$ cat config.mk
export PLATFORM = asap7
export DESIGN_NAME = mdu_hilo_flat
export DESIGN_NICKNAME = d
export VERILOG_FILES = /design/src/rtl/mdu_hilo_if.sv /design/src/rtl/mdu_hilo.sv /design/src/flat_wrapper.sv
export SDC_FILE = /design/constraint.sdc
export NUM_CORES = 1
export LEC_CHECK = 0
export BUFFER_PORTS_ARGS = -buffer_cell BUFx2_ASAP7_75t_R
export CAP_MARGIN = 15
export CORE_MARGIN = 2
export CORE_UTILIZATION = 67
export CORNER = BC
export CTS_CLUSTER_SIZE = 14
export DETAILED_ROUTE_END_ITERATION = 12
export PLACE_DENSITY = 0.9
export SLEW_MARGIN = 40
export SYNTH_ARGS = -nofsm -noshare
export SYNTH_HDL_FRONTEND = slang
export SYNTH_SLANG_ARGS = --single-unit
$ cat constraint.sdc
# times in ps, capacitances in fF
create_clock -name clk -period 640 [get_ports clk]
set_input_delay 0 -clock clk [delete_from_list [all_inputs] [get_ports clk]]
set_output_delay 0 -clock clk [all_outputs]
set_load 2 [all_outputs]
$ cat src/rtl/mdu_hilo_if.sv
// Handshake/data bundle between the EX stage and the multiply/divide unit.
// The EX side drives operands and HI/LO writes; the unit returns HI/LO and status.
interface mdu_hilo_if #(
    parameter int WIDTH = 32
);
    logic             start;
    logic [1:0]       op;
    logic [WIDTH-1:0] a;
    logic [WIDTH-1:0] b;
    logic             flush;
    logic             mthi;
    logic             mtlo;
    logic [WIDTH-1:0] wdata;
    logic [WIDTH-1:0] hi;
    logic [WIDTH-1:0] lo;
    logic             busy;
    logic             done;

    modport master (
        output start, op, a, b, flush, mthi, mtlo, wdata,
        input  hi, lo, busy, done
    );

    modport slave (
        input  start, op, a, b, flush, mthi, mtlo, wdata,
        output hi, lo, busy, done
    );
endinterface

$ cat src/rtl/mdu_hilo.sv
// Iterative radix-2 multiply/divide unit owning the architectural HI/LO registers.
// One operand bit per cycle; signs are stripped on entry and reapplied in FIX.
module mdu_hilo #(
    parameter int WIDTH = 32
) (
    input  logic      clk,
    input  logic      rst_n,
    mdu_hilo_if.slave bus
);
    localparam int CNT_W = $clog2(WIDTH);

    typedef enum logic [1:0] {IDLE, CALC, FIX} state_e;

    state_e             state_q, state_d;
    logic [CNT_W-1:0]   cnt_q, cnt_d;
    logic [WIDTH-1:0]   hi_q, hi_d;
    logic [WIDTH-1:0]   lo_q, lo_d;
    logic               done_q, done_d;
    logic               is_div_q, is_div_d;
    logic               neg_q_q, neg_q_d;
    logic               neg_r_q, neg_r_d;
    logic [WIDTH-1:0]   opnd_q, opnd_d;
    logic [WIDTH:0]     rem_q, rem_d;
    logic [WIDTH-1:0]   quo_q, quo_d;

    logic               signed_op, dz, sa, sb;
    logic signed [WIDTH-1:0] a_s, b_s;
    logic [WIDTH:0]     mul_sum;
    logic [WIDTH+1:0]   div_sh;
    logic               div_ok;
    logic [2*WIDTH-1:0] prod;

    function automatic logic [WIDTH-1:0] mag(input logic signed [WIDTH-1:0] v, input logic neg);
        return neg ? (~v + WIDTH'(1)) : v;
    endfunction

    function automatic logic [WIDTH-1:0] cneg_w(input logic [WIDTH-1:0] v, input logic neg);
        return neg ? (~v + WIDTH'(1)) : v;
    endfunction

    function automatic logic [2*WIDTH-1:0] cneg_2w(input logic [2*WIDTH-1:0] v, input logic neg);
        return neg ? (~v + (2*WIDTH)'(1)) : v;
    endfunction

    always_comb begin
        state_d  = state_q;
        cnt_d    = cnt_q;
        hi_d     = hi_q;
        lo_d     = lo_q;
        done_d   = 1'b0;
        is_div_d = is_div_q;
        neg_q_d  = neg_q_q;
        neg_r_d  = neg_r_q;
        opnd_d   = opnd_q;
        rem_d    = rem_q;
        quo_d    = quo_q;

        a_s       = bus.a;
        b_s       = bus.b;
        // Divide by zero runs as an unsigned divide: the loop then yields all-ones / raw dividend.
        signed_op = ~bus.op[0];
        dz        = bus.op[1] && (bus.b == '0);
        sa        = signed_op && !dz && a_s[WIDTH-1];
        sb        = signed_op && !dz && b_s[WIDTH-1];

        mul_sum = rem_q + {1'b0, (quo_q[0] ? opnd_q : '0)};
        div_sh  = {rem_q, quo_q[WIDTH-1]};
        div_ok  = div_sh >= {2'b00, opnd_q};
        prod    = {rem_q[WIDTH-1:0], quo_q};

        case (state_q)
            IDLE: begin
                if (!bus.flush) begin
                    if (bus.start) begin
                        is_div_d = bus.op[1];
                        neg_q_d  = sa ^ sb;
                        neg_r_d  = sa;
                        if (bus.op[1]) begin
                            quo_d  = mag(a_s, sa);
                            opnd_d = mag(b_s, sb);
                        end else begin
                            quo_d  = mag(b_s, sb);
                            opnd_d = mag(a_s, sa);
                        end
                        rem_d   = '0;
                        cnt_d   = '0;
                        state_d = CALC;
                    end else begin
                        if (bus.mthi) hi_d = bus.wdata;
                        if (bus.mtlo) lo_d = bus.wdata;
                    end
                end
            end
            CALC: begin
                if (bus.flush) begin
                    state_d = IDLE;
                end else begin
                    if (is_div_q) begin
                        rem_d = div_ok ? (WIDTH+1)'(div_sh - {2'b00, opnd_q}) : (WIDTH+1)'(div_sh);
                        quo_d = {quo_q[WIDTH-2:0], div_ok};
                    end else begin
                        rem_d = {1'b0, mul_sum[WIDTH:1]};
                        quo_d = {mul_sum[0], quo_q[WIDTH-1:1]};
                    end
                    cnt_d = cnt_q + 1'b1;
                    if (cnt_q == CNT_W'(WIDTH-1)) state_d = FIX;
                end
            end
            FIX: begin
                state_d = IDLE;
                if (!bus.flush) begin
                    if (is_div_q) begin
                        lo_d = cneg_w(quo_q, neg_q_q);
                        hi_d = cneg_w(rem_q[WIDTH-1:0], neg_r_q);
                    end else begin
                        {hi_d, lo_d} = cneg_2w(prod, neg_q_q);
                    end
                    done_d = 1'b1;
                end
            end
            default: state_d = IDLE;
        endcase
    end

    always_ff @(posedge clk) begin
        if (!rst_n) begin
            state_q <= IDLE;
            cnt_q   <= '0;
            hi_q    <= '0;
            lo_q    <= '0;
            done_q  <= 1'b0;
        end else begin
            state_q <= state_d;
            cnt_q   <= cnt_d;
            hi_q    <= hi_d;
            lo_q    <= lo_d;
            done_q  <= done_d;
        end
    end

    // Iteration datapath carries no reset; it is always reloaded on start.
    always_ff @(posedge clk) begin
        is_div_q <= is_div_d;
        neg_q_q  <= neg_q_d;
        neg_r_q  <= neg_r_d;
        opnd_q   <= opnd_d;
        rem_q    <= rem_d;
        quo_q    <= quo_d;
    end

    assign bus.hi   = hi_q;
    assign bus.lo   = lo_q;
    assign bus.busy = (state_q != IDLE);
    assign bus.done = done_q;
endmodule
$ cat src/flat_wrapper.sv
// flat-port wrapper written by rule: the top's interface ports become plain ports
module mdu_hilo_flat 
#(
    parameter int WIDTH = 32
)
  (clk, rst_n, bus_start, bus_op, bus_a, bus_b, bus_flush, bus_mthi, bus_mtlo, bus_wdata, bus_hi, bus_lo, bus_busy, bus_done);
  mdu_hilo_if #(.WIDTH(WIDTH)) bus_i ();
  input  logic clk;
  input  logic rst_n;
  input wire logic [$bits(bus_i.start)-1:0] bus_start;
  input wire logic [$bits(bus_i.op)-1:0] bus_op;
  input wire logic [$bits(bus_i.a)-1:0] bus_a;
  input wire logic [$bits(bus_i.b)-1:0] bus_b;
  input wire logic [$bits(bus_i.flush)-1:0] bus_flush;
  input wire logic [$bits(bus_i.mthi)-1:0] bus_mthi;
  input wire logic [$bits(bus_i.mtlo)-1:0] bus_mtlo;
  input wire logic [$bits(bus_i.wdata)-1:0] bus_wdata;
  output wire logic [$bits(bus_i.hi)-1:0] bus_hi;
  output wire logic [$bits(bus_i.lo)-1:0] bus_lo;
  output wire logic [$bits(bus_i.busy)-1:0] bus_busy;
  output wire logic [$bits(bus_i.done)-1:0] bus_done;
  assign bus_i.start = bus_start;
  assign bus_i.op = bus_op;
  assign bus_i.a = bus_a;
  assign bus_i.b = bus_b;
  assign bus_i.flush = bus_flush;
  assign bus_i.mthi = bus_mthi;
  assign bus_i.mtlo = bus_mtlo;
  assign bus_i.wdata = bus_wdata;
  assign bus_hi = bus_i.hi;
  assign bus_lo = bus_i.lo;
  assign bus_busy = bus_i.busy;
  assign bus_done = bus_i.done;
  mdu_hilo #(.WIDTH(WIDTH)) u_core (.clk(clk), .rst_n(rst_n), .bus(bus_i));
endmodule
Word level (Yosys, flattened, before mapping) --
Index checks and enable logic that the tools add are counted.
Cells by class: magnitude comparators 1, bitwise gates (word level) 8, mux-type cells 41, equality and inequality tests 11, reduce and logical (&&, ||, !) cells 16, $add $sub $neg 8
Operators with widths (number):
- two-way mux 32 bit | 21
- case mux 32 bit (2 select lines) | 3
- two-way mux 33 bit | 5
- inverter 32 bit | 4
- case mux 33 bit (2 select lines) | 1
- adder 32 x 1 -> 32 bit, second input constant | 2
- adder 32 x 2 -> 32 bit, second input constant | 2
- adder 64 x 1 -> 64 bit, second input constant | 1
- two-way mux 64 bit | 1
- inverter 64 bit | 1
- >= comparator 34 x 32 -> 1 bit | 1
- adder 33 x 32 -> 33 bit | 1
- subtractor 33 x 32 -> 33 bit | 1
- zero test 32 bit | 1
- two-way mux 5 bit | 3
- != test 2 bit, second input constant | 7
- case mux 5 bit (2 select lines) | 1
- AND reduction 5 bit | 2
- two-way mux 2 bit | 4
- AND reduction 3 bit | 2
- nonzero test 2 bit | 3
- adder 5 x 1 -> 5 bit, second input constant | 1
- equality test 5 bit, second input constant | 1
- logical AND 1 bit | 4
- 11 further kinds | 12
Word-level totals: bits of input ports 104, register bits 172, output and inout port bits 66, logic and storage cells 96

Logic depth before layout (Yosys ltp) --
Gate-level depths: netlist (run 1).
depth after elaboration 10, mapped depth 16

Worst setup path before layout (run 1) --
Ideal clock, no wire load.
path kind reg2reg, from register u_core.quo_q[0], to register u_core.rem_q[27], period minus slack after synthesis 387.6 ps, buffers on the path 4, stages on the path, launching flop included 17, library setup time 15.4 ps, setup slack 252.4 ps, arrival time 372.2 ps, data required time 624.6 ps, cells stage by stage DFFHQNx1 BUFx2 BUFx2 BUFx2 BUFx2 OR3x1 FAx1 INVx1 OR4x1 OA21x2 AO21x1 AO21x1 OAI21x1 AO21x1 AO21x1 XOR2x2 AO221x1
On the way: word-level cells in the longest chain between the ends 5
RTL lines:
- start: declaration | line mdu_hilo.sv:24 | logic [WIDTH-1:0] quo_q, quo_d;
- start signal: assignment | line mdu_hilo.sv:148 | quo_q <= quo_d;
- two-way mux 32 bit | line mdu_hilo.sv:66 | mul_sum = rem_q + {1'b0, (quo_q[0] ? opnd_q : '0)};
- adder 33 x 32 -> 33 bit | line mdu_hilo.sv:66
- two-way mux 33 bit | line mdu_hilo.sv:98 | if (is_div_q) begin
- two-way mux 33 bit | line mdu_hilo.sv:95 | if (bus.flush) begin
- case mux 33 bit (2 select lines) | line mdu_hilo.sv:71 | case (state_q)
- end signal: assignment | line mdu_hilo.sv:147 | rem_q <= rem_d;
- end: declaration | line mdu_hilo.sv:23 | logic [WIDTH:0] rem_q, rem_d;
Every way passes these cells. The select of a mux whose other input is x is not followed. A chain may end at the register's enable or synchronous reset.

Worst setup path in the final report (run 1) --
from register u_core.state_q[0], to register u_core.opnd_q[31]
On the way: word-level cells in the longest chain between the ends 2
RTL lines:
- start: declaration | line mdu_hilo.sv:14 | state_e state_q, state_d;
- start signal: assignment | line mdu_hilo.sv:133 | state_q <= state_d;
- zero test 2 bit | line mdu_hilo.sv:71
- AND reduction 3 bit (no line)
- end signal: assignment | line mdu_hilo.sv:146 | opnd_q <= opnd_d;
- end: declaration | line mdu_hilo.sv:22 | logic [WIDTH-1:0] opnd_q, opnd_d;
Every way passes these cells.

==> impl.org, run 1 <==
** Synthesis
- Distinct cell type count after synthesis :: between 40 and 50
- After synthesis, flip-flops and latches occupy around a fifth of the total area.
- After synthesis, the mean cell area works out to between 0.1 and 0.15 um2.
- Among all flip-flop cells after synthesis, the most frequent one is DFFHQNx1.
- After synthesis, the share of flip-flops with an asynchronous set or reset is 0%.
- For this run, the number of Yosys warnings is 1.
- Fraction of the mapped netlist area in simple logic gates :: 24.4%
- Post-synthesis instance total :: around 2300
- Share of the synthesized area in compound gates (AO/OA/AOI/OAI) :: around 32%
- Combinational family with the most area after synthesis :: compound AO/OA/AOI/OAI gates
- Cell Area, Synth :: approximately 270 um2
- Counting every net in the synthesized netlist gives between 2000 and 2500.
- The synthesized netlist devotes between 15 and 20% of its cell area to XOR and XNOR gates.
- Adder-cell share of the synthesized area :: under 10%
- Synthesis inferred about 170 register bits.

** STA
- Measured against its own limit, the worst slew margin works out to about two fifths.
- Final hold violation count :: 0
- Highest clock rate :: around 2400 MHz
- Setup violations remaining at the end of the flow were counted as 0.
- Worst clock skew :: ~5.7 ps
- Shortest period the worst path allows :: 421 ps
- Final max-slew violation count :: 0
- The worst path uses approximately two thirds of the clock period.
- For the pin with the worst max-slew slack, the measured transition is a little under 200 ps.
- RSZ-0062 raised after global routing :: false
- Aggregate negative setup slack :: 0 ps

** Place
- After detailed placement, the total cell area comes to 272 um2.
- IO buf count :: 169
- Post-detail-place hpwl :: between 6000 and 7000 um
- The congestion estimate from routability-driven global placement came to just under 0.7.

** Clock tree
- Insertion delay to the later sink of the worst-skew pair :: 68 ps
- After clock tree synthesis, the setup repair step added 0 buffers.
- Post-cts gate resize count :: 0
- The tree is rooted in a BUFx4.
- Clock sink count :: roughly 170
- The longest clock path from root to sink contains 2 buffers.
- Register clock-pin slew on the reported worst setup and hold paths :: about 17 ps
- Total number of H-tree levels :: 4
- CTS tree :: done
- Clock buffer count from CTS :: 17

** Worst setup path
- The critical path contains buffers and inverters numbering 2 combined.
- Setup slack on the worst reg-to-reg path comes out at 219 ps.
- Setup crit start :: u_core.state_q[0]$_SDFFE_PN0P_
- The critical path runs through a total of 6 cells.
- Counting cells, the worst reg-to-reg path comes to 6.
- Crit-path max FO :: 50
- In this run the critical register-to-register path is launched from u_core.state_q[0]$_SDFFE_PN0P_.
- Data arrives at the worst endpoint at about 480 ps.
- Delay contributed by the slowest stage of the critical path :: between 80 and 90 ps
- Class of the most critical setup path :: register to register
- Type of destination of the critical path :: register
- The largest individual stage delay along the critical path comes from the cell AND2x2.
- The worst setup path is launched from a register.
- In this run the worst setup path terminates at u_core.opnd_q[31]$_DFFE_PP_.
- Endpoint of the worst-slack reg-to-reg timing path :: u_core.opnd_q[31]$_DFFE_PP_
- Data on the critical path is required at its endpoint by around 700 ps.
- The critical path goes through INVx1 -> OA211x2 -> AND2x2 -> NAND2x1 -> OA222x2 -> BUFx2.
- Cell family with most CP delay :: simple AND/OR/NAND/NOR gates

** Drt
- After detailed routing, the number of vias per cell comes to 9.32.
- For this run, the detailed router's first-pass iteration total came to 7.
- Post-DR wirelength/cell :: around 3.3 um
- The detail route stage leaves a number of antenna-violating nets equal to 0.
- For this run, design rule violations remaining after detail routing come to 0.
- For this block, the initial DRC count from the detailed router was 990.
- Total detailed-routing wirelength :: about 9100 um
- Total via count in the routed design :: around 26000

** Pwr
- Internal power component :: between 1 and 1.5 mW
- Net switching is between 40% and 50% of the power.
- Power density over the cells :: between 8000 and 9000 mW/mm2
- Registers are responsible for a little over a quarter of the overall power.
- Per report_power, the combinational group accounts for between 50 and 60% of the total.
- In this run the static leakage power is 214 nW.
- Worst IR drop on VDD :: approximately 3300 uV
- Of the total power, the clock network draws approximately 17%.
- Switching power of the nets :: between 0.9 and 1 mW

** Global routing
- Vias in the first global route :: ~22000
- The first global-routing pass estimated between 10000 and 15000 um of wire.
- Pin count of the biggest net entering global routing :: 98
- Global route total overflow :: 0
- In the global route stage, overall resource usage came out at 18.0%.

** Die
- The die is 24.0 um tall.
- Standard cell core area :: approximately 390 um2
- For this configuration, the core starts out at a cell density of 68.4%.
- During I/O placement, the number of pins put on the boundary was 170.
- The die covers between 500 and 600 um2.
- In this run the core area contains 73 standard-cell rows.
- Width of the chip :: roughly 24 um

** Final layout
- Fin util :: roughly three quarters
- Cells with a size suffix above 1 make up 50.4% of the layout.
- Syn-to-layout area delta :: 11.8%
- Fill count :: 1659
- Finished Cell Area :: between 300 and 400 um2
- # nets final :: 2730
- Count of antenna diodes in the layout :: 0

** Min path
- Worst hold-check path type :: input port to register

** Status
- The run finished with clean final reports.

** Run
- Number of max-cap violations :: 0
## per-stage QoR
stage	instances	hold WS [ps]	worst slack (ps)	power, mW
2_1_floorplan	2328	5.66	252	1.79
3_3_place_gp	2458	22.9	242	1.94
3_5_place_dp	2460	23.3	239	1.95
4_1_cts	2783	0.0917	242	2.41
5_1_grt	2783	0.558	220	2.49
6_report	2783	0.191	219	2.46
## routing by layer
metal  vias to the layer above  track usage [%]  routed length (um)
M1                        8797                -                   -
M2                       13100             37.2                2410
M3                        3457             35.8                4260
M4                         541             8.19                1860
M5                          34             6.62                 551
M6                           2           0.0105                  19
M7                           -            0.154                   8
## cell usage after synthesis (all sizes together) (45+ instances only)
master / n / area, um2
AND2: 162 / 14.2
OR3: 88 / 7.79
XNOR2: 216 / 34.8
INV: 176 / 7.73
OA211: 121 / 14.1
AND3: 105 / 9.19
AO32: 45 / 5.25
BUF: 192 / 14.3
DFFHQN: 172 / 50.2
AOI21: 46 / 5.37
NOR2: 56 / 4.90
OR2: 68 / 5.95
AO21: 269 / 23.5
OA21: 157 / 16.0
NAND2: 148 / 12.9
## cells by family after synthesis
logic type                 Yosys count
AOI/OAI and AO/OA                  783
xor gates and xnor gates           253
adders and majority gates           29
buffers and inverters              368
DFF                                172
and+or+nand+nor                    723
## worst reg2reg max path: stages, from the launching register on
cell	delay, ps
DFFHQNx1	64
INVx1	37
OA211x2	79
AND2x2	97
NAND2x1	79
OA222x2	41
BUFx2	14
## power groups by stage
stage               combinational, mW  clock, mW  sequential, mW
detailed placement               1.29          0           0.662
global route                     1.41      0.422           0.658
CTS                              1.35      0.406           0.649
global placement                 1.28          0           0.659
finish                           1.39      0.414           0.655
floorplan                        1.24          0           0.553
## repair_timing
action	CTS	global route
setup endpoints to repair	0	0
hold endpoints to repair	135	0
hold buffers	291	0
## worst min-delay path by stage
| stage | to | start | depth (start not counted) |
|---|---|---|---|
| floorplan | u_core.opnd_q[29]$_DFFE_PP_ | bus_a[29] | 2 |
| global placement | u_core.opnd_q[19]$_DFFE_PP_ | bus_a[19] | 3 |
| detailed placement | u_core.opnd_q[19]$_DFFE_PP_ | bus_a[19] | 3 |
| CTS | u_core.quo_q[31]$_DFFE_PP_ | bus_a[31] | 6 |
| global route | u_core.opnd_q[11]$_DFFE_PP_ | bus_b[11] | 5 |
| finish | u_core.opnd_q[11]$_DFFE_PP_ | bus_b[11] | 5 |
## cells in the final DEF, fill, tap and decap left out, types with 7 or more instances in the layout
cell type	count
AO21x1	267
XNOR2x1	10
BUFx10	16
NOR2x1	56
OA211x2	121
OR4x1	27
OR2x2	68
INVx1	173
MAJx2	27
OA31x2	10
NAND2x1	146
BUFx2	460
AO22x1	18
OA21x2	157
XOR2x2	37
AND5x1	10
OAI22x1	13
DFFHQNx1	170
OR5x1	14
OR3x1	84
AND2x2	162
AO221x1	30
AO32x1	45
AND4x1	39
XNOR2x2	206
AO222x2	7
OAI21x1	35
AND3x1	105
AOI21x1	46
## flip-flops by register name, summed over array words and instances (netlist names)
| signal | cells |
|---|---|
| u_core.bus.done | 1 |
| u_core.bus.hi | 32 |
| u_core.bus.lo | 32 |
| u_core.cnt_q | 5 |
| u_core.is_div_q | 1 |
| u_core.neg_q_q | 1 |
| u_core.neg_r_q | 1 |
| u_core.opnd_q | 32 |
| u_core.quo_q | 32 |
| u_core.rem_q | 33 |
| u_core.state_q | 2 |
## final cells by class
class,count,area [um2],area share [%]
multi-input cells,1788,196,65.4
repair buffers,469,34.8,11.6
clock buffers,20,4.48,1.49
clock inverters,12,2.22,0.738
well taps,146,4.26,1.42
flip-flops and latches,172,50.2,16.7
inverters,176,7.74,2.58
Power figures use the tool's default switching activity.
==> run 2, diff against run 1 <==
- CORE_UTILIZATION: 67 -> 62
- PLACE_DENSITY: 0.9 -> 0.84
- clock period: 640 -> 400 ps (I/O delays scaled with it)
==> impl.org, run 2 (synthesized netlist as in run 1, its figures left out) <==
** Status
- Result of the run :: completed (unchanged)

** Run
- Number of max-cap violations :: 0 (unchanged)

** Global routing
- The remaining global-route overflow came to 0 (unchanged).
- The pin count of the biggest net entering global routing was 74 (was 98).
- Gr usage total :: 16.6% (was 18.0%)
- The wire length of the first global-routing pass is 12800 um (was 13200 um).
- The number of global-route vias before repair is 22200 (about the same).

** Pwr
- Power density over the cells :: 12700 mW/mm2 (was 8210 mW/mm2)
- Static leakage :: 223 nW (was 214 nW)
- The highest ir drop seen on vdd is 7120 uV (was 3290 uV).

** Drt
- Max Used Layer :: M7 (unchanged)
- The M3 routed wirelength came to 4300 um (was 4260 um).
- The ratio of routed vias to standard cells came to 8.90 (was 9.32).
- The total detailed-routing wirelength came to 9020 um (was 9110 um).
- The remaining routing DRC violations was 0 (unchanged).
- Post-route antenna net violation count :: 0 (unchanged)
- The number of vias in the routed layout is 26000 (was 25900).
- Length of routed wiring on M2 :: 2630 um (was 2410 um)
- The M4 wire length was 1670 um (was 1860 um).
- Number of search-and-repair iterations in the first detailed-routing pass :: 5 (was 7)
- Drt initial violations :: 920 (was 990)
- Post-DR wirelength/cell :: 3.09 um (was 3.27 um)

** STA
- RSZ-0062 raised after global routing: false (unchanged).
- The count of endpoints failing setup in the final report came to 0 (unchanged).
- Pin slew with the least headroom to its limit :: 184 ps (was 196 ps)
- Highest clock rate :: 2830 MHz (was 2380 MHz)
- The final number of max-transition violations was 0 (unchanged).
- The final hold violation count was 0 (unchanged).
- The setup total negative slack was 0 ps (unchanged).
- Max transition margin :: 42.4% (was 38.9%)
- The clock period minus worst slack was 354 ps (was 421 ps).
- Worst hold slack :: 3.59 ps (was 0.191 ps)
- The worst clock skew was 8.97 ps (was 5.75 ps).
- The post-route clock period utilization was 88.4% (was 65.7%).

** Clock tree
- Insertion delay to the later sink of the worst-skew pair :: 72 ps (was 68 ps)
- The number of levels the H-tree was split into came to 4 (unchanged).
- Quantity of hold-fixing buffers added after cts :: 322 (was 291)
- Post-cts gate resize count :: 0 (unchanged)
- CTS tree :: done (unchanged)
- The clock root buffer is BUFx4 (unchanged).
- Clock sink count :: 172 (unchanged)
- The largest buffer count on any clock path was 2 (unchanged).
- Post-CTS setup repair buffer count :: 0 (unchanged)
- The number of buffers inserted during clock tree synthesis came to 17 (unchanged).
- Register clock-pin slew on the reported worst setup and hold paths :: 15 ps (was 17 ps)

** Worst setup path
- Required time reported for the critical path endpoint :: 460 ps (was 698 ps)
- The kind of capture point of the worst setup path was a register (unchanged).
- The largest fanout on the critical path was 39 (was 50).
- The arrival time at the worst endpoint is 414 ps (was 479 ps).
- Class of the most critical setup path :: register to register (unchanged)
- The critical path launch point type was a register (unchanged).

** Die
- The die extent in x was 24.8 um (was 24.0 um).
- The vertical die dimension came to 24.8 um (was 24.0 um).
- The floorplan row count was 76 (was 73).
- Standard cell core area :: 426 um2 (was 393 um2)
- Floorplan die area :: 615 um2 (was 577 um2)
- The number of top-level pins was 170 (unchanged).
- Starting utilization of the core area :: 63.1% (was 68.4%)

** Place
- The count of buffers inserted at the top-level ports is 169 (unchanged).
- Post-detail-place hpwl :: 6370 um (was 6220 um)
- The routability-driven placement congestion ratio was 0.666 (was 0.685).

** Final layout
- The area growth from synthesis to layout is 15.8% (was 11.8%).
- The most common library cell in the layout ignoring fill and taps was BUFx2 (unchanged).
- Commonest non-fill, non-tap cells in the layout: 506 x BUFx2, 268 x AO21x1, 206 x XNOR2x2, 173 x INVx1, 171 x DFFHQNx1 (was 460 x BUFx2, 267 x AO21x1, 206 x XNOR2x2, 173 x INVx1, 170 x DFFHQNx1).
- The register name with the most flops is u_core.rem_q (unchanged).
- Proportion of layout cells with a drive suffix above 1 :: 52.6% (was 50.4%)
- The number of nets in the layout was 2859 (was 2730).
- Count of antenna diodes in the layout :: 0 (unchanged)
- The flip-flop count of the largest register, all copies and words added came to 33 (unchanged).
- The number of filler instances in the final layout came to 1825 (was 1659).

** Min path
- The classification of the worst-slack hold path is input port to register (unchanged).
run 2: cell count changes in the layout (fill, tap and decap cells not counted), moves of 2 or more:
cell,before,now
NAND2x1,146,148
BUFx16f,2,0
INVx5,1,4
CKINVDCx8,0,2
INVx3,3,0
NAND2x2,2,0
BUFx6f,1,6
BUFx2,460,506
BUFx3,6,86
run 2: final cells by class:
cell class	instances	area [um2]	area share, %
clock inverters	13	3.00	0.966
well taps	152	4.43	1.43
multi-input cells	1788	196	63.2
inverters	176	7.74	2.49
clock buffers	19	3.92	1.26
repair buffers	598	45.3	14.6
flip-flops and latches	172	50.2	16.1
run 2: worst max-delay path, cell delays in order, from the launching register on:
cell and delay [ps]:
DFFHQNx1 59, INVx1 36, OA211x2 46, BUFx6f 26
AND3x1 25, BUFx3 30, AO32x1 34, AO221x1 22
BUFx2 14, INVx1 5, BUFx2 12
run 2: power by group:
part | switching, mW | internal, mW
Combinational | 1.10 | 1.26
Sequential | 0.168 | 0.792
Clock | 0.322 | 0.312
Total | 1.59 | 2.37
run 2: through the flow:
step	utilization (%)	instance area, um2	std cells	setup WS (ps)	power [mW]
3_5_place_dp	65.7	279	2549	50.9	3.18
3_3_place_gp	65.7	279	2549	53.6	3.15
5_1_grt	73.1	311	2918	36.4	4.03
2_1_floorplan	-	268	2328	12.4	2.87
6_report	73.1	311	2918	46.5	3.96
4_1_cts	72.8	310	2903	53.4	3.89
run 2: metal layers:
metal | GRT usage [%] | up-vias
M7 | 0.100 | -
M6 | 0.0590 | 4
M5 | 5.02 | 6
M4 | 6.56 | 372
M3 | 33.6 | 2962
M2 | 35.6 | 13600
M1 | - | 9058
run 2: path summary, 6_finish.rpt:
path | startpoint | to | slack (ps) | cells past startpoint
worst max-delay path | u_core.state_q[0]$_SDFFE_PN0P_ | u_core.quo_q[8]$_DFFE_PP_ | 46 | 10
worst min-delay path | bus_wdata[30] | u_core.bus.hi[30]$_SDFFE_PN0P_ | 4 | 6
worst max register to register | u_core.state_q[0]$_SDFFE_PN0P_ | u_core.quo_q[8]$_DFFE_PP_ | 46 | 10
worst min register to register | u_core.quo_q[12]$_DFFE_PP_ | u_core.quo_q[12]$_DFFE_PP_ | 45 | 1
